--- config.mk ---
export PLATFORM = ihp-sg13g2
export DESIGN_NAME = spi_master_flat
export DESIGN_NICKNAME = d
export VERILOG_FILES = /design/src/rtl/spi_master_if.sv /design/src/rtl/spi_master.sv /design/src/flat_wrapper.sv
export SDC_FILE = /design/constraint.sdc
export NUM_CORES = 1
export LEC_CHECK = 0
export BUFFER_PORTS_ARGS = -buffer_cell sg13g2_buf_4
export CORE_ASPECT_RATIO = 0.75
export CORE_MARGIN = 20
export CORE_UTILIZATION = 45
export CTS_BUF_LIST = sg13g2_buf_8
export CTS_CLUSTER_DIAMETER = 100
export CTS_CLUSTER_SIZE = 8
export DETAILED_ROUTE_END_ITERATION = 8
export GPL_TIMING_DRIVEN = 0
export PLACE_DENSITY_LB_ADDON = 0.25
export SYNTH_ARGS = -nofsm -noshare
export SYNTH_HDL_FRONTEND = slang
export SYNTH_SLANG_ARGS = --single-unit
--- constraint.sdc ---
create_clock -name sys_clk -period 2.4 [get_ports sys_clk]
set_input_delay 0.12 -clock sys_clk [delete_from_list [all_inputs] [get_ports sys_clk]]
set_output_delay 0.12 -clock sys_clk [all_outputs]
set_load 0.02 [all_outputs]
--- src/rtl/spi_master_if.sv ---
// Pin-level and handshake bundle for the byte-wide SPI master.
// The master modport is the controller side; slave is the opposite end.
interface spi_master_if;
  logic       start;
  logic [7:0] txd_data;
  logic       busy;
  logic       done;
  logic [7:0] rxd_data;
  logic       CS_N;
  logic       SCK;
  logic       MOSI;
  logic       MISO;

  modport master (
    input  start, txd_data, MISO,
    output busy, done, rxd_data, CS_N, SCK, MOSI
  );

  modport slave (
    output start, txd_data, MISO,
    input  busy, done, rxd_data, CS_N, SCK, MOSI
  );
endinterface

--- src/rtl/spi_master.sv ---
// Mode-0 (CPOL=0, CPHA=0), MSB-first, byte-wide SPI master.
// SCK is derived from sys_clk with a half-period of CLK_DIV cycles; every
// output is registered so there is no combinational input-to-output path.
module spi_master #(
  parameter int CLK_DIV = 4
) (
  input  logic          sys_clk,
  input  logic          rst,
  spi_master_if.master  bus
);

  localparam int                DIV_W    = (CLK_DIV > 1) ? $clog2(CLK_DIV) : 1;
  localparam logic [DIV_W-1:0]  TICK_VAL = DIV_W'(CLK_DIV - 1);

  typedef enum logic [2:0] {IDLE, SETUP, XFER, HOLD, GAP} state_t;

  state_t           state;
  logic [DIV_W-1:0] div_cnt;
  logic [3:0]       bit_cnt;
  logic [6:0]       tx_sh;   // bits still to send after the one on MOSI
  logic [7:0]       rx_sh;
  logic             tick;

  // One tick per SCK half-period; only meaningful outside IDLE.
  assign tick = (div_cnt == TICK_VAL);

  // Frame sequencer: divider, shift registers and all registered outputs.
  // NOTE: asynchronous reset returns every output to its idle value at once,
  // so an aborted frame never produces done or touches rxd_data.
  always_ff @(posedge sys_clk or posedge rst) begin
    if (rst) begin
      state         <= IDLE;
      div_cnt       <= '0;
      bit_cnt       <= '0;
      tx_sh         <= '0;
      rx_sh         <= '0;
      bus.busy      <= 1'b0;
      bus.done      <= 1'b0;
      bus.rxd_data  <= 8'h00;
      bus.CS_N      <= 1'b1;
      bus.SCK       <= 1'b0;
      bus.MOSI      <= 1'b0;
    end else begin
      // NOTE: non-blocking assignments throughout, so every branch below
      // reads the pre-edge values of the shift registers and counters.
      bus.done <= 1'b0;
      if (state != IDLE) begin
        div_cnt <= tick ? '0 : div_cnt + DIV_W'(1);
      end

      unique case (state)
        IDLE: begin
          div_cnt <= '0;
          if (bus.start) begin
            tx_sh    <= bus.txd_data[6:0];
            bus.MOSI <= bus.txd_data[7];
            bit_cnt  <= '0;
            bus.CS_N <= 1'b0;
            bus.busy <= 1'b1;
            state    <= SETUP;
          end
        end

        SETUP: begin
          // First rising edge samples MISO just like the ones in XFER.
          if (tick) begin
            bus.SCK <= 1'b1;
            rx_sh   <= {rx_sh[6:0], bus.MISO};
            bit_cnt <= bit_cnt + 4'd1;
            state   <= XFER;
          end
        end

        XFER: begin
          if (tick) begin
            if (!bus.SCK) begin
              bus.SCK <= 1'b1;
              rx_sh   <= {rx_sh[6:0], bus.MISO};
              bit_cnt <= bit_cnt + 4'd1;
            end else begin
              bus.SCK <= 1'b0;
              if (bit_cnt == 4'd8) begin
                bus.MOSI <= 1'b0;
                state    <= HOLD;
              end else begin
                bus.MOSI <= tx_sh[6];
                tx_sh    <= {tx_sh[5:0], 1'b0};
              end
            end
          end
        end

        HOLD: begin
          if (tick) begin
            bus.CS_N     <= 1'b1;
            bus.rxd_data <= rx_sh;
            bus.done     <= 1'b1;
            state        <= GAP;
          end
        end

        GAP: begin
          if (tick) begin
            bus.busy <= 1'b0;
            state    <= IDLE;
          end
        end

        default: state <= IDLE;
      endcase
    end
  end

endmodule

--- src/flat_wrapper.sv ---
// flat-port wrapper written by rule: the top's interface ports become plain ports
module spi_master_flat 
#(
  parameter int CLK_DIV = 4
)
  (sys_clk, rst, bus_start, bus_txd_data, bus_MISO, bus_busy, bus_done, bus_rxd_data, bus_CS_N, bus_SCK, bus_MOSI);
  spi_master_if bus_i ();
  input  logic sys_clk;
  input  logic rst;
  input wire logic [$bits(bus_i.start)-1:0] bus_start;
  input wire logic [$bits(bus_i.txd_data)-1:0] bus_txd_data;
  input wire logic [$bits(bus_i.MISO)-1:0] bus_MISO;
  output wire logic [$bits(bus_i.busy)-1:0] bus_busy;
  output wire logic [$bits(bus_i.done)-1:0] bus_done;
  output wire logic [$bits(bus_i.rxd_data)-1:0] bus_rxd_data;
  output wire logic [$bits(bus_i.CS_N)-1:0] bus_CS_N;
  output wire logic [$bits(bus_i.SCK)-1:0] bus_SCK;
  output wire logic [$bits(bus_i.MOSI)-1:0] bus_MOSI;
  assign bus_i.start = bus_start;
  assign bus_i.txd_data = bus_txd_data;
  assign bus_i.MISO = bus_MISO;
  assign bus_busy = bus_i.busy;
  assign bus_done = bus_i.done;
  assign bus_rxd_data = bus_i.rxd_data;
  assign bus_CS_N = bus_i.CS_N;
  assign bus_SCK = bus_i.SCK;
  assign bus_MOSI = bus_i.MOSI;
  spi_master #(.CLK_DIV(CLK_DIV)) u_core (.sys_clk(sys_clk), .rst(rst), .bus(bus_i));
endmodule
# Yosys cells after proc, flatten, opt, wreduce, memory -nomap -nowiden
# Index checks and enable logic that the tools add are counted.
word_totals:
  output_inout_bits: 13
  wordCells: 86
  input_bits: 12
  regBits: 37
op_classes:
  addsub: 2
  reduce_logical: 17
  n_mux: 41
  n_eq_ne: 15
ops:
  columns: ["op", "n"]
  rows:
  - ["two-way mux 7 bit", 4]
  - ["two-way mux 8 bit", 3]
  - ["two-way mux 3 bit", 7]
  - ["two-way mux 4 bit", 4]
  - ["one-hot mux 8 bit (2 select lines)", 1]
  - ["one-hot mux 3 bit (5 select lines)", 1]
  - ["one-hot mux 7 bit (2 select lines)", 1]
  - ["two-way mux 1 bit", 12]
  - ["!= test 2 x 1 -> 1 bit, second input constant", 6]
  - ["one-hot mux 4 bit (3 select lines)", 1]
  - ["AND reduction 5 bit", 2]
  - ["nonzero test 2 bit", 5]
  - ["AND reduction 3 bit", 3]
  - ["one-hot mux 1 bit (2 select lines)", 4]
  - ["AND reduction 4 bit", 2]
  - ["AND reduction 7 bit", 1]
  - ["equality test 3 x 2 -> 1 bit, second input constant", 2]
  - ["two-way mux 2 bit", 3]
  - ["!= test 2 bit, second input constant", 3]
  - ["nonzero test 3 bit", 2]
  - ["adder 4 x 1 -> 4 bit, second input constant", 1]
  - ["equality test 4 bit, second input constant", 1]
  - ["equality test 3 x 1 -> 1 bit, second input constant", 1]
  - ["equality test 3 bit, second input constant", 1]
  - ["4 further kinds", 4]

# Logic depth before layout (Yosys ltp)
logic_depth:
  depth_word: 5
  ltp_mapped: 5
  mapped_depth_nobuf: 4

# Worst setup path after synthesis
# OpenSTA, ideal clock, no wires.
synth_path:
  path_kind: "reg-to-reg"
  start: "register u_core.state[1]"
  end: "register u_core.tx_sh[1]"
  arrival_ns: 0.879
  required_time_ns: 2.278
  setup_time_ns: 0.122
  stages_incl_launch_ff: 6
  slack_ns: 1.399
  path_cell_list: "dfrbpq_1 buf_8 nand4_1 a21o_1 a21oi_2 mux2_1"
synth_via:
  elab_chain_len: 3
  elab_cells_between_ends: 9
synth_lines:
  columns: ["element", "line", "source"]
  rows:
  - ["start: declaration", "spi_master.sv:17", "state_t state;"]
  - ["start signal: assignment", "spi_master.sv:32", "state <= IDLE;"]
  - ["start signal: assignment", "spi_master.sv:60", "state <= SETUP;"]
  - ["start signal: assignment", "spi_master.sv:70", "state <= XFER;"]
  - ["equality test 3 x 2 -> 1 bit or logical NOT 3 bit (tied branches)", "spi_master.sv:51", "unique case (state)"]
  - ["!= test 2 x 1 -> 1 bit (no source line) (tied with other cells)", null, null]
  - ["AND reduction 5 bit (no source line)", null, null]
  - ["end signal: assignment", "spi_master.sv:55", "tx_sh <= bus.txd_data[6:0];"]
  - ["end signal: assignment", "spi_master.sv:87", "tx_sh <= {tx_sh[5:0], 1'b0};"]
  - ["end: declaration", "spi_master.sv:20", "logic [6:0] tx_sh;"]
# Parallel ways exist; a longest one is shown, timed or not.
# A chain may end at the register's enable or synchronous reset.

# Worst setup path after layout
layout_path:
  start: "register u_core.div_cnt[0]"
  end: "register u_core.bus.rxd_data[1] (netlist name)"
layout_via:
  elab_chain_len: 2
layout_lines:
  columns: ["element", "line", "source"]
  rows:
  - ["start: declaration", "spi_master.sv:18", "logic [DIV_W-1:0] div_cnt;"]
  - ["start signal: assignment", "spi_master.sv:48", "div_cnt <= tick ? '0 : div_cnt + DIV_W'(1);"]
  - ["equality test 2 bit", "spi_master.sv:25", "assign tick = (div_cnt == TICK_VAL);"]
  - ["AND reduction 2 bit (no source line)", null, null]
# No other way between the ends.

==> metrics <==
vias in the first global route 1297; Ports 25; fraction of final layout cells with drive strength greater than 1 21.8%; Yosys top cell by area dfrbpq_1; Hold Crit Class input pin to register; Setup CP Type register to register; number of synthesized register bits 37; Peak VDD IR 2020 uV; setup_tns 0 ps; CTS Buf Count 9; actual slew at the worst max-slew pin 306 ps; CTS tree done; top cells by area, synth dfrbpq_1, mux2_1, a21oi_1, o21ai_1, nor2_1; commonest non-fill, non-tap cells in the layout dfrbpq_1, mux2_1, buf_4, buf_1; DP Wirelength 3.74 mm; Core Rows 18; Worst Skew 3.89 ps; first-pass GRT wire length 7.96 mm; LEAKAGE 200 nW; root buf cell buf_8; simple-gate share of the synthesized area 12.7%; pins over their fanout limit 0; Final #Nets 204; later-pin clock latency in the skew report 170 ps; WL per Instance 25.4 um; largest family of logic cells by synthesized area multiplexers; H-tree depth 3; Core ar. 0.00653 mm2; Antenna Cells 0; syn avg cell area 21.3 um2; Reg area 0.00181 mm2; Min Clock Period, post-route 1330 ps; Cells on Worst Hold Path 3; CP Capture Type register; routed vias 1202; r2r setup slk 1070 ps; post-DR vias/cell 6.23; Mapped Area 0.00313 mm2; largest net degree at the start of global routing 9; warning count from the yosys run 1; P&R area growth vs syn 20.7%; Post-CTS Setup Bufs 0; Worst Setup Slack, final 1070 ps; multi-input combinational cell area 0.00121 mm2; Post-CTS Hold Buffers 0; most common cell after layout, fill and taps aside dfrbpq_1; Die Y 112 um; final slew viol count 0; PwrDens 342 mW/mm2; GP Congestion 0.466; post-CTS sizing 0; RSZ-0062 raised after global routing no; CTS max path bufs 2; WP data arrival 1380 ps; area share of the largest cell type after synthesis 57.8%; fill count 330; final WL 4.91 mm; Die X 136 um; Iteration-0 DRC Markers 71; Crit. Startpoint u_core.div_cnt[0]; antenna violations before repair 0; Yosys cell types 28; post-synthesis mux area share 18.0%; final hold viol count 0; Port Buffers 24; Total GRT Usage 4.79%; total congestion overflow 0; pre-CTS WS 1080 ps; fin crit share 55.5%; status finished, final reports clean; CP Max Fanout 8; critical path endpoint u_core.bus.rxd_data[1]; reg-to-reg startpoint u_core.div_cnt[0]; Initial Utilization 48.0%; reg2reg end u_core.bus.rxd_data[1]; final setup vio count 0; Routed Antenna Nets 0; startpoint types register; clock-pin slew on the worst setup and hold paths 30 ps; reg2reg path depth 6; fmax 751 MHz; complex-gate fraction of the synthesized area 6.49%; Num Clock Sinks 37; Maximum Capacitance Violations 0; DR pass1 iterations 4; Worst slew margin 87.8%; Post-route DRC 0; # Taps 0; synthesized instance count 147; post-synthesis xor/xnor area fraction 1.39%; WP data required 2450 ps; Die ar. 0.0153 mm2; Post-Syn Nets 159; Seq/Total Area, Yosys 57.8%
[worst min path at each step]
| stage | start | to | slack (ps) |
|---|---|---|---|
| global route | bus_MISO | u_core.rx_sh[0] | 140 |
| finish | bus_txd_data[0] | u_core.tx_sh[0] | 130 |
| floorplan | bus_txd_data[0] | u_core.tx_sh[0] | 220 |
| global placement | u_core.bus.CS_N | u_core.bus.CS_N | 290 |
| detailed placement | u_core.bus.CS_N | u_core.bus.CS_N | 290 |
| CTS | bus_txd_data[0] | u_core.tx_sh[0] | 120 |
[where the power goes]
| part | internal (mW) | switching [mW] |
|---|---|---|
| Combinational | 0.0121 | 0.0112 |
| Clock | 0.279 | 0.163 |
| Sequential | 0.827 | 0.00237 |
| Total | 1.12 | 0.176 |
[routing by layer]
metal	up-vias	track usage [%]	routed length, um
Metal3	7	8.10	2340
Metal4	0	0	9
Metal1	634	-	-
Metal2	561	11.4	2560
Metal5	-	0	0
[worst max-delay path, stage by stage (launching register included)]
cell      delay [ps]
dfrbpq_1         240
nand2_2          120
nor2_2           150
and3_2           200
buf_8             80
buf_1            210
mux2_1           210
[layout make-up]
cell class	count	area share [%]
buffer	5	1.87
clock buffer	9	5.61
clock inverter	3	0.432
inverter	8	1.15
multi-input combinational	97	31.9
sequential	37	47.9
timing repair buffer	34	11.1
[flip-flops by register name (all words and copies together), names as in the netlist]
register,flops
u_core.bus.busy,1
u_core.state,3
u_core.bus.MOSI,1
u_core.bus.rxd_data,8
u_core.tx_sh,7
u_core.bus.done,1
u_core.bus.SCK,1
u_core.bus.CS_N,1
u_core.bit_cnt,4
u_core.div_cnt,2
u_core.rx_sh,8
[logic make-up (layout without fill, tap and decap cells)]
logic type	count (synthesis)	after routing
AO/OA/AOI/OAI	20	20
AND/OR/NAND/NOR	43	43
XOR/XNOR	3	3
buffers and inverters	13	59
multiplexers	31	31
flip-flops	37	37
[synth_stat cells (all sizes together)]
library cell and number:
a21o 3, a21oi 9, a221oi 1, and2 3
and3 2, and4 1, buf 5, dfrbpq 37
inv 8, mux2 31, nand2 7, nand2b 1
nand3 4, nand3b 1, nand4 3, nor2 10
nor2b 2, nor3 6, nor4 1, o21ai 7
or2 2, xnor2 3
[metrics by stage]
step / std cells / hold WS (ps) / instance area [um2] / util, % / power, mW
finish: 193 / 129 / 3780 / 57.9 / 1.29
global route: 193 / 136 / 3780 / 57.9 / 1.33
CTS: 193 / 124 / 3780 / 57.9 / 1.30
detailed placement: 181 / 285 / 3550 / 54.4 / 0.860
global placement: 171 / 285 / 3480 / 53.3 / 0.857
floorplan: 147 / 219 / 3130 / - / 0.844
Power figures use the tool's default switching activity.
